==> src/rtl/mp_core_initiator.sv <==
// mp_core_initiator
//   Per-core request initiator for the multiprocessor memory subsystem.
//   It takes single or burst commands from the core, drives one req/gnt
//   transaction per beat, collects read data, and returns one response
//   per beat. A wait that makes no progress for TO_CYCLES cycles aborts
//   the rest of the burst with an error response.
//
// Ports
//   clk, rst_n                 clock, synchronous active-low reset
//   cmd_valid / cmd_ready      command handshake from the core
//   cmd_we, cmd_opcode         burst direction and opcode
//   cmd_addr, cmd_wdata        start address and base write data
//   cmd_len                    number of beats minus one
//   core_id                    constant CORE_ID
//   opcode, we, addr, data_in  request fields for the current beat
//   req / gnt                  request channel handshake
//   rvalid, data_out           read data return
//   burst_id                   tag of the current burst (first is 1)
//   rsp_valid, rsp_data        one-cycle response per finished beat
//   rsp_last, rsp_err          final response / timeout abort
//   busy                       high whenever not idle
module mp_core_initiator #(
    parameter int unsigned AW        = 11,
    parameter int unsigned DW        = 8,
    parameter int unsigned CW        = 2,
    parameter int unsigned CORE_ID   = 0,
    parameter int unsigned LW        = 4,
    parameter int unsigned TO_CYCLES = 64
) (
    input  logic          clk,
    input  logic          rst_n,
    input  logic          cmd_valid,
    output logic          cmd_ready,
    input  logic          cmd_we,
    input  logic [1:0]    cmd_opcode,
    input  logic [AW-1:0] cmd_addr,
    input  logic [DW-1:0] cmd_wdata,
    input  logic [LW-1:0] cmd_len,
    output logic [CW-1:0] core_id,
    output logic [1:0]    opcode,
    output logic          req,
    input  logic          gnt,
    output logic          we,
    output logic [AW-1:0] addr,
    output logic [DW-1:0] data_in,
    input  logic          rvalid,
    input  logic [DW-1:0] data_out,
    output logic [31:0]   burst_id,
    output logic          rsp_valid,
    output logic [DW-1:0] rsp_data,
    output logic          rsp_last,
    output logic          rsp_err,
    output logic          busy
);

    localparam int unsigned TW = $clog2(TO_CYCLES + 1);

    typedef enum logic [1:0] {
        IDLE   = 2'd0,
        REQ    = 2'd1,
        WAIT_R = 2'd2
    } state_t;

    state_t        state_q, state_d;
    logic          we_q, we_d;
    logic [1:0]    opcode_q, opcode_d;
    logic [AW-1:0] base_q, base_d;
    logic [DW-1:0] wdata_q, wdata_d;
    logic [LW-1:0] len_q, len_d;
    logic [LW-1:0] beat_q, beat_d;
    logic [TW-1:0] to_q, to_d;
    logic [31:0]   bid_q, bid_d;
    logic          rsp_valid_q, rsp_valid_d;
    logic [DW-1:0] rsp_data_q, rsp_data_d;
    logic          rsp_last_q, rsp_last_d;
    logic          rsp_err_q, rsp_err_d;

    logic last_beat;
    logic timed_out;

    assign last_beat = (beat_q == len_q);
    // Counter holds the number of idle cycles already spent; the edge that
    // would complete the TO_CYCLES-th idle cycle is the abort edge.
    assign timed_out = (to_q == TW'(TO_CYCLES - 1));

    always_ff @(posedge clk) begin
        if (!rst_n) begin
            state_q     <= IDLE;
            we_q        <= 1'b0;
            opcode_q    <= '0;
            base_q      <= '0;
            wdata_q     <= '0;
            len_q       <= '0;
            beat_q      <= '0;
            to_q        <= '0;
            bid_q       <= '0;
            rsp_valid_q <= 1'b0;
            rsp_data_q  <= '0;
            rsp_last_q  <= 1'b0;
            rsp_err_q   <= 1'b0;
        end else begin
            state_q     <= state_d;
            we_q        <= we_d;
            opcode_q    <= opcode_d;
            base_q      <= base_d;
            wdata_q     <= wdata_d;
            len_q       <= len_d;
            beat_q      <= beat_d;
            to_q        <= to_d;
            bid_q       <= bid_d;
            rsp_valid_q <= rsp_valid_d;
            rsp_data_q  <= rsp_data_d;
            rsp_last_q  <= rsp_last_d;
            rsp_err_q   <= rsp_err_d;
        end
    end

    always_comb begin
        state_d     = state_q;
        we_d        = we_q;
        opcode_d    = opcode_q;
        base_d      = base_q;
        wdata_d     = wdata_q;
        len_d       = len_q;
        beat_d      = beat_q;
        to_d        = to_q;
        bid_d       = bid_q;
        rsp_valid_d = 1'b0;
        rsp_data_d  = '0;
        rsp_last_d  = 1'b0;
        rsp_err_d   = 1'b0;

        unique case (state_q)
            IDLE: begin
                if (cmd_valid) begin
                    we_d     = cmd_we;
                    opcode_d = cmd_opcode;
                    base_d   = cmd_addr;
                    wdata_d  = cmd_wdata;
                    len_d    = cmd_len;
                    beat_d   = '0;
                    to_d     = '0;
                    bid_d    = bid_q + 32'd1;
                    state_d  = REQ;
                end
            end

            REQ: begin
                if (gnt) begin
                    to_d = '0;
                    if (we_q) begin
                        rsp_valid_d = 1'b1;
                        rsp_last_d  = last_beat;
                        if (last_beat) begin
                            state_d = IDLE;
                        end else begin
                            beat_d = beat_q + 1'b1;
                        end
                    end else begin
                        state_d = WAIT_R;
                    end
                end else if (timed_out) begin
                    rsp_valid_d = 1'b1;
                    rsp_last_d  = 1'b1;
                    rsp_err_d   = 1'b1;
                    state_d     = IDLE;
                end else begin
                    to_d = to_q + 1'b1;
                end
            end

            WAIT_R: begin
                if (rvalid) begin
                    to_d        = '0;
                    rsp_valid_d = 1'b1;
                    rsp_data_d  = data_out;
                    rsp_last_d  = last_beat;
                    if (last_beat) begin
                        state_d = IDLE;
                    end else begin
                        beat_d  = beat_q + 1'b1;
                        state_d = REQ;
                    end
                end else if (timed_out) begin
                    rsp_valid_d = 1'b1;
                    rsp_last_d  = 1'b1;
                    rsp_err_d   = 1'b1;
                    state_d     = IDLE;
                end else begin
                    to_d = to_q + 1'b1;
                end
            end

            default: begin
                state_d = IDLE;
            end
        endcase
    end

    assign cmd_ready = (state_q == IDLE);
    assign busy      = (state_q != IDLE);
    assign req       = (state_q == REQ);
    assign core_id   = CW'(CORE_ID);
    assign opcode    = opcode_q;
    assign we        = we_q;
    assign addr      = base_q + AW'(beat_q);
    assign data_in   = wdata_q + DW'(beat_q);
    assign burst_id  = bid_q;
    assign rsp_valid = rsp_valid_q;
    assign rsp_data  = rsp_data_q;
    assign rsp_last  = rsp_last_q;
    assign rsp_err   = rsp_err_q;

endmodule

==> config.mk <==
export PLATFORM = ihp-sg13g2
export DESIGN_NAME = mp_core_initiator
export DESIGN_NICKNAME = d
export VERILOG_FILES = /design/src/rtl/mp_core_initiator.sv
export SDC_FILE = /design/constraint.sdc
export NUM_CORES = 1
export LEC_CHECK = 0
export BUFFER_PORTS_ARGS = -buffer_cell sg13g2_buf_2
export CORE_MARGIN = 35
export CORE_UTILIZATION = 55
export CTS_CLUSTER_DIAMETER = 60
export DETAILED_ROUTE_END_ITERATION = 8
export MAX_ROUTING_LAYER = Metal4
export PLACE_DENSITY = 0.84
export SLEW_MARGIN = 0
export SYNTH_ARGS = -nofsm -noshare
export SYNTH_HDL_FRONTEND = slang
export SYNTH_SLANG_ARGS = --single-unit
export TNS_END_PERCENT = 5
==> constraint.sdc <==
create_clock -name clk -period 1.85 [get_ports clk]
set_input_delay 0.37 -clock clk [delete_from_list [all_inputs] [get_ports clk]]
set_output_delay 0.37 -clock clk [all_outputs]
set_load 0.01 [all_outputs]
; After elaboration in Yosys (flattened, before gate mapping)
; Cells that the tools add are included.
[totals]
elab_cells = 66
register_bits = 82
input_bits = 39
[classes]
n_reduce_logical = 8
addsub = 5
eq_ne = 9
n_mux = 31
[ops]
columns = cell, count
row1 = "32-bit by 1-bit adder with 32-bit output, second input constant", 1
row2 = 7-bit 2-to-1 mux, 4
row3 = 7-bit case mux with 3 select lines, 1
row4 = 4-bit 2-to-1 mux, 5
row5 = 2-bit 2-to-1 mux, 6
row6 = 4-bit case mux with 3 select lines, 1
row7 = 11-bit by 4-bit adder with 11-bit output, 1
row8 = 1-bit 2-to-1 mux, 10
row9 = 8-bit by 4-bit adder with 8-bit output, 1
row10 = "7-bit by 1-bit adder with 7-bit output, second input constant", 1
row11 = "7-bit by 6-bit == test with 1-bit output, second input constant", 1
row12 = 1-bit case mux with 2 select lines, 3
row13 = 2-bit case mux with 3 select lines, 1
row14 = 2-bit AND reduction, 3
row15 = 5-bit AND reduction, 1
row16 = "4-bit by 1-bit adder with 4-bit output, second input constant", 1
row17 = 4-bit == test, 1
row18 = "2-bit by 1-bit inequality test with 1-bit output, second input constant", 2
row19 = "2-bit inequality test, second input constant", 2
row20 = "4-bit by 3-bit inequality test with 1-bit output, second input constant", 1
row21 = 3-bit AND reduction, 1
row22 = 3-bit nonzero test, 1
row23 = "2-bit by 1-bit == test with 1-bit output, second input constant", 1
row24 = "2-bit == test, second input constant", 1
row25 = 2 further kinds, 2

; Longest topological paths before layout
; Gate-level depths: netlist of run 1.
[depth]
ltp_word = 5
mapped_depth = 9

; Least setup slack after synthesis of run 1
; No wires, ideal clock.
[synth_path]
kind = flip-flop to output port
startpoint = reg beat_q[1]
endpoint = out addr[10]
n_path_buf = 2
arrival_ps = 1106
path_stages_with_launch = 8
setup_slack_ps = 374
path_cell_list = dfrbpq_1 > buf_1 > a22oi_1 > o21ai_1 > a22oi_1 > buf_1 > nor4_1 > xor2_1
[synth_via]
elab_chain_len = 1
[synth_lines]
columns = item, line
row1 = start: declaration, 70  ; logic [LW-1:0] beat_q, beat_d;
row2 = start signal: assignment, 108  ; beat_q <= beat_d;
row3 = 11-bit by 4-bit adder with 11-bit output, 206  ; assign addr = base_q + AW'(beat_q);
row4 = end: declaration, 44  ; output logic [AW-1:0] addr,
; No other way between the ends.

; Worst setup path in the final report of run 1
[layout_path]
startpoint = reg base_q[0]
endpoint = out addr[7]
[layout_via]
elab_chain_len = 1
[layout_lines]
columns = item, line
row1 = start: declaration, 67  ; logic [AW-1:0] base_q, base_d;
row2 = start signal: assignment, 105  ; base_q <= base_d;
row3 = 11-bit by 4-bit adder with 11-bit output, 206
; No other way between the ends.

==> metrics.log, run 1 <==
[metrics] run status: complete, but fails checks
[metrics] failing checks: max-fanout violations
[metrics] Leak Pwr: 305 nW
[metrics] CP required: 1480 ps
[metrics] cell with the biggest individual delay on the critical path: sg13g2_dfrbpq_1
[metrics] Fin Clk Skew: 4.87 ps
[metrics] CP Data Arrival Time: 1440 ps
[metrics] final weighted congestion of routability-driven global placement: 0.642
[metrics] crit path buf inv count: 2
[metrics] effective utilization at floorplan: 57.0%
[metrics] Max Transition Viols Final: 0
[metrics] clock tree from TritonCTS: built
[metrics] areal power density over the cells: 386 nW/um^2
[metrics] fraction of power spent switching nets: 17.1%
[metrics] Mapped Avg Cell Area: 15.8 um^2
[metrics] family of cells with the greatest summed delay on the critical path: compound AO/OA/AOI/OAI gates
[metrics] worst hold path depth: 2
[metrics] largest area contributor in the synthesized netlist: sg13g2_dfrbpq_1
[metrics] hold crit path type: primary input to flip-flop
[metrics] ratio of final minimum period to clock period: 97.9%
[metrics] worst reg2reg path depth: 7
[metrics] share of synthesized area occupied by flip-flops and latches: 49.7%
[metrics] Detailed Route WL: 17.5 mm
[metrics] Total Routing Usage GR: 8.65%
[metrics] First DRT Iteration DRCs: 171
[metrics] gr busiest metal: Metal2
[metrics] net count reported at finish: 755
[metrics] post-synthesis instance area: 8080 um^2
[metrics] via count normalized by instance count: 5.37
[metrics] Internal: 3.24 mW
[metrics] antenna-violating nets left: 0
[metrics] Core Box Area: 14200 um^2
[metrics] unrepaired setup endpoints after global routing: true
[metrics] number of violations of the max-capacitance limit: 0
[metrics] post-route total power: 3.91 mW
[metrics] category of the worst setup path launch point: flip-flop
[metrics] total of flip-flops plus latches after synthesis: 82
[metrics] share of total power in combinational logic: 7.1%
[metrics] TritonCTS buffer count: 17
[metrics] buffers from clock root to sink, at most: 2
[metrics] die area: 36600 um^2
[metrics] fraction of layout cells with a size suffix above 1: 18.8%
[metrics] portion of total power attributed to the clock network: 29.2%
[metrics] Die Width: 191 um
[metrics] fmax: 0.552 GHz
[metrics] number of port buffers: 106
[metrics] synthesized instance count: 513
[metrics] clock period minus final worst setup slack: 1810 ps
[metrics] number of sinks on the clock net: 82
[metrics] switching power of the nets: 670 uW
[metrics] Well Taps: 0
[metrics] total cell area at the placement stage: 9570 um^2
[metrics] worst hold slack: 188 ps
[metrics] worst setup path class: flip-flop to primary output
[metrics] cell types with the largest area share after synthesis: sg13g2_dfrbpq_1, sg13g2_nand2_1, sg13g2_nor2_1
[metrics] slew at the pin closest to its max-slew limit: 401 ps
[metrics] number of failing hold endpoints at the final stage: 0
[metrics] DR WL/cell: 24.0 um
[metrics] First-pass DRT Iterations: 4
[metrics] clock network latency to the later pin of the worst-skew pair: 330 ps
[metrics] initial antenna violation count: 0
[metrics] via count of the first global-routing pass: 3860
[metrics] ranking of synthesized cells by instance count: sg13g2_dfrbpq_1, sg13g2_nand2_1, sg13g2_nor2_1, sg13g2_a21oi_1, sg13g2_buf_1
[metrics] area share of the largest cell type after synthesis: 49.7%
[metrics] Metal3 routing resource usage after global routing: 8.82%
[metrics] CP Cell Sequence: a22oi_1, o21ai_1, a22oi_1, buf_4, nor3_1, xnor2_1, buf_2
[metrics] fraction of Metal4 tracks used by global routing: 0.0832%
[metrics] core utilization of the finished layout: 71.4%
[metrics] count of unique library cells instantiated by Yosys: 31
[metrics] n_diodes: 0
[metrics] Primary FF master, synth: sg13g2_dfrbpq_1
[metrics] final std cell area, no fill: 10100 um^2
[metrics] worst-path fanout max: 7
[metrics] dpl hpwl: 14.3 mm
[metrics] fraction of power consumed by sequential logic: 63.6%
[metrics] master cell of the clock root buffer: sg13g2_buf_4
[metrics] slowest cell delay on critical path: 220 ps
[metrics] boundary pin count: 109
[metrics] placed instance count: 694
[metrics] area added between synthesis and finish: 25.1%
[metrics] critical path depth in cells: 7
[metrics] pin count of the biggest net entering global routing: 17
[metrics] total setup violations reported at the end of the flow: 0
[metrics] total vias in the final route: 3907
[metrics] Slew HR: 84.0%
[metrics] Peak VDD IR: 8.55 mV
[metrics] Top cell by count, worst path: sg13g2_a22oi_1
[metrics] pins over their fanout limit: 1
[metrics] row cnt: 31
[metrics] Die Height: 191 um
[metrics] Residual DRC: 0
[metrics] clock edge transition at the registers on the reported setup and hold paths: 30 ps
[metrics] YS warnings: 1
[metrics] Metal2 GRT Util: 17.0%
[metrics] post-route non-filler standard cell count: 728
[metrics] CTS HTree Levels: 4
[metrics] global-route wire length before repair: 26.3 mm
[metrics] Worst Setup End Kind: primary output
[metrics] sum of overflow across all layers after global routing: 0
path summary, 6_finish.rpt:
kind,start,to,slack [ps]
min reg2reg,to_q[6],to_q[6],300
min,data_out[5],rsp_data[5],190
max,base_q[0],addr[7],40
max reg2reg,burst_id[0],burst_id[9],340
flip-flops by register name, indices dropped and copies added (netlist names):
register	cells
state_q	2
len_q	4
beat_q	4
we	1
rsp_data	8
to_q	7
burst_id	32
wdata_q	8
rsp_err	1
rsp_valid	1
opcode	2
rsp_last	1
base_q	11
power by group through the flow:
| stage | Sequential (mW) | Combinational [mW] | Clock (mW) |
|---|---|---|---|
| after global placement | 2.51 | 0.266 | 0 |
| after global routing | 2.49 | 0.312 | 1.24 |
| after detailed placement | 2.51 | 0.275 | 0 |
| after CTS | 2.49 | 0.277 | 1.17 |
| final | 2.49 | 0.279 | 1.14 |
| after floorplan | 2.50 | 0.176 | 0 |
cell families after synthesis:
family | count (synthesis) | synth area share (%)
compound gates | 73 | 8.81
flops | 82 | 49.7
buf+inv | 60 | 5.27
mux | 9 | 2.02
simple gates | 237 | 25.0
xor+xnor | 50 | 8.98
other cells | 2 | 0.180
layout make-up:
type                            count  area [um^2]
Sequential cell                    82         4020
Multi-Input combinational cell    369         3680
Inverter                           22          120
Clock inverter                     14         76.2
Tie cell                           84          610
Fill cell                         685         4060
Timing Repair Buffer              140         1220
Clock buffer                       17          392
cells in the final DEF, fill, tap and decap left out, drive strengths merged:
master and count:
a21oi 35, and2 23, or2 2, nand3b 2, o21ai 19, xor2 28
mux2 9, or3 1, a221oi 2, nor3 11, nand4 10, xnor2 22
tiehi 82, nand2 82, buf 157, nor2b 4, tielo 2, a21o 5
inv 36, nor4 11, dfrbpq 82, nor2 59, and4 2, a22oi 12
nand3 17, or4 3, nand2b 4, and3 6
metal layers:
layer / routed length (um) / up-vias
Metal2: 9880 / 1721
Metal1: - / 2087
Metal4: 643 / 0
Metal3: 6950 / 99
Metal5: 0 / -
timing repair:
action,in CTS,in global routing
hold buffers,0,0
endpoints found under the setup margin,7,10
setup buffers,2,1
pin swaps,1,2
gates resized for setup,3,4
stage by stage:
stage / TNS (ps) / setup WS (ps)
floorplan: 0 / 374
global placement: 0 / 328
detailed placement: 0 / 261
CTS: 0 / 1.99
global route: -436 / -76.3
finish: 0 / 39.4
Note: power is estimated with default switching activity, not from simulation.
==> run 2, diff against run 1 <==
--- a/config.mk
+++ b/config.mk
@@ -10,7 +10,6 @@
 export CORE_UTILIZATION = 55
 export CTS_CLUSTER_DIAMETER = 60
 export DETAILED_ROUTE_END_ITERATION = 8
-export MAX_ROUTING_LAYER = Metal4
 export PLACE_DENSITY = 0.84
 export SLEW_MARGIN = 0
 export SYNTH_ARGS = -nofsm -noshare
==> metrics.log, run 2 (synthesized netlist as in run 1, its figures left out) <==
[metrics] buffers from clock root to sink, at most: 2
[metrics] worst reg2reg path depth: 7
[metrics] category of the worst setup path launch point: flip-flop
[metrics] via count of the first global-routing pass: 3839
[metrics] worst hold path depth: 2
[metrics] number of violations of the max-capacitance limit: 0
[metrics] Worst Setup End Kind: primary output
[metrics] initial antenna violation count: 0
[metrics] Worst R2R Start: burst_id[0]
[metrics] CTS HTree Levels: 4
[metrics] Total Routing Usage GR: 6.26%
[metrics] global-route wire length before repair: 26.2 mm
[metrics] hold crit path type: primary input to flip-flop
[metrics] Max Transition Viols Final: 0
[metrics] Slew HR: 83.1%
[metrics] First-pass DRT Iterations: 4
[metrics] n_diodes: 0
[metrics] clock period minus final worst setup slack: 1820 ps
[metrics] Well Taps: 0
[metrics] fraction of Metal4 tracks used by global routing: 0.107%
[metrics] endpoint of the worst register-to-register path: burst_id[9]
[metrics] areal power density over the cells: 387 nW/um^2
[metrics] sum of overflow across all layers after global routing: 0
[metrics] clock tree from TritonCTS: built
[metrics] die area: 36600 um^2
[metrics] net count reported at finish: 755
[metrics] run status: complete, but fails checks
[metrics] number of sinks on the clock net: 82
[metrics] slew at the pin closest to its max-slew limit: 424 ps
[metrics] crit path buf inv count: 2
[metrics] Leak Pwr: 305 nW
[metrics] master cell of the clock root buffer: sg13g2_buf_4
[metrics] total vias in the final route: 3930
[metrics] Residual DRC: 0
[metrics] gr busiest metal: Metal2
[metrics] CP required: 1480 ps
[metrics] r2r setup slk: 340 ps
[metrics] Hold Crit Endpoint: rsp_data[3]
[metrics] cell with the biggest individual delay on the critical path: sg13g2_dfrbpq_1
[metrics] worst-path fanout max: 7
[metrics] unrepaired setup endpoints after global routing: true
[metrics] worst setup path class: flip-flop to primary output
[metrics] antenna-violating nets left: 0
[metrics] CP Data Arrival Time: 1450 ps
[metrics] Setup TNS: 0 ps
[metrics] fraction of layout cells with a size suffix above 1: 18.8%
[metrics] family of cells with the greatest summed delay on the critical path: compound AO/OA/AOI/OAI gates
[metrics] TritonCTS buffer count: 17
[metrics] clock edge transition at the registers on the reported setup and hold paths: 30 ps
[metrics] max reg flops: 32
[metrics] most common cell after layout, fill and taps aside: sg13g2_buf_2
[metrics] ratio of final minimum period to clock period: 98.2%
[metrics] final weighted congestion of routability-driven global placement: 0.519
[metrics] HP Start: data_out[3]
[metrics] number of port buffers: 106
[metrics] Peak VDD IR: 8.63 mV
[metrics] pin count of the biggest net entering global routing: 17
[metrics] area added between synthesis and finish: 25.1%
[metrics] CP Cell Sequence: a22oi_1, o21ai_1, a22oi_1, buf_4, nor4_2, xor2_1, buf_2
[metrics] Fin Clk Skew: 3.79 ps
[metrics] row cnt: 31
[metrics] First DRT Iteration DRCs: 164
[metrics] total setup violations reported at the end of the flow: 0
[metrics] post-route total power: 3.91 mW
[metrics] number of failing hold endpoints at the final stage: 0
[metrics] Detailed Route WL: 17.4 mm
[metrics] clock network latency to the later pin of the worst-skew pair: 330 ps
[metrics] Core Box Area: 14200 um^2
[metrics] pins over their fanout limit: 1
[metrics] DR WL/cell: 23.9 um
[metrics] Metal2 GRT Util: 17.0%
[metrics] Top cell by count, worst path: sg13g2_a22oi_1
[metrics] Die Width: 191 um
[metrics] failing checks: max-fanout violations
[metrics] effective utilization at floorplan: 57.0%
[metrics] fmax: 0.550 GHz
[metrics] slowest cell delay on critical path: 220 ps
[metrics] Metal3 routing resource usage after global routing: 8.85%
[metrics] top library cells by usage in the layout, fill and taps aside: sg13g2_buf_2, sg13g2_nand2_1, sg13g2_tiehi
[metrics] boundary pin count: 109
[metrics] dpl hpwl: 14.3 mm
[metrics] via count normalized by instance count: 5.40
[metrics] Die Height: 191 um
[run 2: metrics by stage]
step,worst slack (ps),area (um^2),hold slack (ps),util (%),cells
2_1_floorplan,374,8680,266,-,595
3_3_place_gp,328,9570,281,67.5,694
3_5_place_dp,261,9570,287,67.5,694
4_1_cts,1.99,10100,168,71.1,727
5_1_grt,-80.2,10100,153,71.4,728
6_report,32.8,10100,187,71.4,728
[run 2: worst max-delay path by stage]
| stage | slack (ps) | depth (start not counted) | end | from |
|---|---|---|---|---|
| 2_1_floorplan | 370 | 7 | addr[10] | beat_q[1] |
| 3_3_place_gp | 330 | 8 | burst_id[10] | cmd_valid |
| 3_5_place_dp | 260 | 6 | addr[9] | beat_q[1] |
| 4_1_cts | 2 | 7 | addr[10] | beat_q[0] |
| 5_1_grt | -80 | 8 | addr[4] | base_q[0] |
| 6_report | 30 | 7 | addr[9] | base_q[0] |
[run 2: power breakdown]
part / total, mW / internal [mW] / switching [mW]
combinational: 0.279 / 0.110 / 0.169
sequential: 2.49 / 2.46 / 0.0322
clock: 1.14 / 0.674 / 0.470
total: 3.91 / 3.24 / 0.671
[run 2: repair_timing]
action | CTS | global route
gates cloned | 0 | 0
setup endpoints to repair | 7 | 10
hold buffers | 0 | 0
gates resized for setup | 3 | 4
setup buffers | 2 | 1
pin swaps | 1 | 2
[run 2: final cells by class]
class / instances / area (um^2)
Fill cell: 685 / 4060
Sequential cell: 82 / 4020
Multi-Input combinational cell: 369 / 3680
Timing Repair Buffer: 140 / 1220
Tie cell: 84 / 610
Clock buffer: 17 / 392
Inverter: 22 / 120
Clock inverter: 14 / 76.2
[run 2: metal layers]
metal | up-vias | routed length, um
Metal2 | 1752 | 9920
Metal1 | 2088 | -
Metal3 | 90 | 7000
Metal4 | 0 | 511
Metal5 | - | 0
[run 2: worst register-to-register path: cells and delay by family (launching register included)]
kind | cells | stage delay (ps)
XOR/XNOR | 1 | 130
flip-flops | 1 | 240
buffers and inverters | 2 | 390
AND/OR/NAND/NOR | 4 | 640
==> run 3, diff against run 2 <==
--- a/config.mk
+++ b/config.mk
@@ -6,11 +6,12 @@
 export NUM_CORES = 1
 export LEC_CHECK = 0
 export BUFFER_PORTS_ARGS = -buffer_cell sg13g2_buf_2
+export CAP_MARGIN = 20
 export CORE_MARGIN = 35
-export CORE_UTILIZATION = 55
+export CORE_UTILIZATION = 40
 export CTS_CLUSTER_DIAMETER = 60
 export DETAILED_ROUTE_END_ITERATION = 8
-export PLACE_DENSITY = 0.84
+export PLACE_DENSITY = 0.64
 export SLEW_MARGIN = 0
 export SYNTH_ARGS = -nofsm -noshare
 export SYNTH_HDL_FRONTEND = slang
==> metrics.log, run 3 (synthesized netlist as in run 1, its figures left out) <==
[metrics] run status: complete, but fails checks
[metrics] failing checks: max-fanout violations
[metrics] First-pass DRT Iterations: 4
[metrics] gr busiest metal: Metal2
[metrics] pins over their fanout limit: 1
[metrics] initial antenna violation count: 0
[metrics] clock period minus final worst setup slack: 1770 ps
[metrics] share of total power in combinational logic: 6.0%
[metrics] pin count of the biggest net entering global routing: 17
[metrics] fraction of power spent switching nets: 16.8%
[metrics] area added between synthesis and finish: 29.5%
[metrics] effective utilization at floorplan: 41.8%
[metrics] die area: 45000 um^2
[metrics] clock edge transition at the registers on the reported setup and hold paths: 30 ps
[metrics] unrepaired setup endpoints after global routing: true
[metrics] Metal3 routing resource usage after global routing: 7.97%
[metrics] Well Taps: 0
[metrics] global-route wire length before repair: 25.5 mm
[metrics] hold crit path type: primary input to flip-flop
[metrics] number of violations of the max-capacitance limit: 0
[metrics] family of cells with the greatest summed delay on the critical path: compound AO/OA/AOI/OAI gates
[metrics] Detailed Route WL: 17.1 mm
[metrics] Max Transition Viols Final: 0
[metrics] Internal: 3.89 mW
[metrics] Total Routing Usage GR: 5.02%
[metrics] category of the worst setup path launch point: flip-flop
[metrics] dpl hpwl: 14.0 mm
[metrics] TritonCTS buffer count: 17
[metrics] number of sinks on the clock net: 82
[metrics] fraction of power consumed by sequential logic: 53.3%
[metrics] buffers from clock root to sink, at most: 2
[metrics] post-route total power: 4.68 mW
[metrics] number of failing hold endpoints at the final stage: 0
[metrics] master cell of the clock root buffer: sg13g2_buf_8
[metrics] Setup WS pre-CTS: 283 ps
[metrics] clock tree from TritonCTS: built
[metrics] Leak Pwr: 608 nW
[metrics] total setup violations reported at the end of the flow: 0
[metrics] fraction of layout cells with a size suffix above 1: 19.2%
[metrics] Die Height: 212 um
[metrics] sum of overflow across all layers after global routing: 0
[metrics] worst-path fanout max: 7
[metrics] least setup slack across all paths after layout: 76.0 ps
[metrics] n_diodes: 0
[metrics] portion of total power attributed to the clock network: 40.8%
[metrics] slowest cell delay on critical path: 220 ps
[metrics] Peak VDD IR: 8.62 mV
[metrics] via count of the first global-routing pass: 3714
[metrics] CP required: 1480 ps
[metrics] quantity of hold-fixing buffers added after cts: 0
[metrics] most common cell after layout, fill and taps aside: sg13g2_buf_2
[metrics] cell with the biggest individual delay on the critical path: sg13g2_dfrbpq_1
[metrics] CP Cell Sequence: a22oi_1, o21ai_1, a22oi_1, buf_4, nor4_1, xor2_1, buf_2
[metrics] core utilization of the finished layout: 54.1%
[metrics] switching power of the nets: 788 uW
[metrics] First DRT Iteration DRCs: 163
[metrics] net count reported at finish: 751
[metrics] CTS HTree Levels: 4
[metrics] boundary pin count: 109
[metrics] row cnt: 36
[metrics] antenna-violating nets left: 0
[metrics] Slew HR: 83.5%
[metrics] fraction of Metal4 tracks used by global routing: 0%
[metrics] Top cell by count, worst path: sg13g2_a22oi_1
[metrics] fmax: 0.564 GHz
[metrics] Die Width: 212 um
[metrics] number of port buffers: 106
[metrics] r2r setup slk: 370 ps
[metrics] final weighted congestion of routability-driven global placement: 0.534
[metrics] Fill cells: 1101
[metrics] via count normalized by instance count: 5.12
[metrics] crit path buf inv count: 2
[metrics] Metal2 GRT Util: 12.6%
[metrics] clock network latency to the later pin of the worst-skew pair: 300 ps
[metrics] max reg flops: 32
[metrics] slew at the pin closest to its max-slew limit: 414 ps
[metrics] worst setup path class: flip-flop to primary output
[metrics] areal power density over the cells: 447 nW/um^2
[metrics] Core Box Area: 19300 um^2
[metrics] ratio of final minimum period to clock period: 95.9%
[metrics] Residual DRC: 0
[metrics] CP Data Arrival Time: 1400 ps
[metrics] Setup TNS: 0 ps
[metrics] worst hold slack: 221 ps
[metrics] DR WL/cell: 23.6 um
[metrics] total vias in the final route: 3707
[metrics] Worst Setup End Kind: primary output
[metrics] top library cells by usage in the layout, fill and taps aside: sg13g2_buf_2, sg13g2_nand2_1, sg13g2_tiehi
[metrics] Fin Clk Skew: 4.77 ps
run 3: layer usage:
metal	wire [um]	part of all wire, %	up-vias
Metal4	116	0.68	0
Metal1	-	-	2087
Metal5	0	0	-
Metal2	9680	57	1586
Metal3	7320	43	34
run 3: timing repair:
item / CTS / global route
setup endpoints to repair: 4 / 8
pin swaps: 1 / 1
setup buffers: 1 / 0
resized for setup: 0 / 6
run 3: worst paths after layout:
kind / end / start / depth (start not counted)
worst min register to register: opcode[1] / opcode[1] / 2
worst min-delay path: rsp_data[2] / data_out[2] / 2
worst max-delay path: addr[10] / base_q[0] / 7
worst max register to register: burst_id[10] / state_q[0] / 7
run 3: worst register-to-register path, stage by stage, from the launching register on:
cell	delay, ps
sg13g2_dfrbpq_1	230
sg13g2_or2_1	210
sg13g2_nor4_2	230
sg13g2_buf_1	200
sg13g2_buf_1	170
sg13g2_nand4_1	140
sg13g2_xor2_1	120
sg13g2_nor2_1	50
run 3: stage by stage:
step	std cells	cell area [um^2]
detailed placement	692	9590
CTS	724	10400
finish	724	10500
floorplan	595	8680
global route	724	10500
global placement	692	9590
run 3: final cells by class:
cell class	instances	area, um^2	area share, %
clock buffers	17	749	7.16
clock inverters	14	76.2	0.728
inverters	22	120	1.14
multi-input cells	369	3670	35.0
flip-flops and latches	82	4020	38.4
tie cells	84	610	5.82
repair buffers	136	1230	11.7
run 3: power by group through the flow:
stage / registers, mW / clock network [mW] / logic (mW)
5_1_grt: 2.50 / 2.03 / 0.315
2_1_floorplan: 2.50 / 0 / 0.176
3_5_place_dp: 2.51 / 0 / 0.280
4_1_cts: 2.49 / 1.96 / 0.281
3_3_place_gp: 2.51 / 0 / 0.276
6_report: 2.49 / 1.91 / 0.280
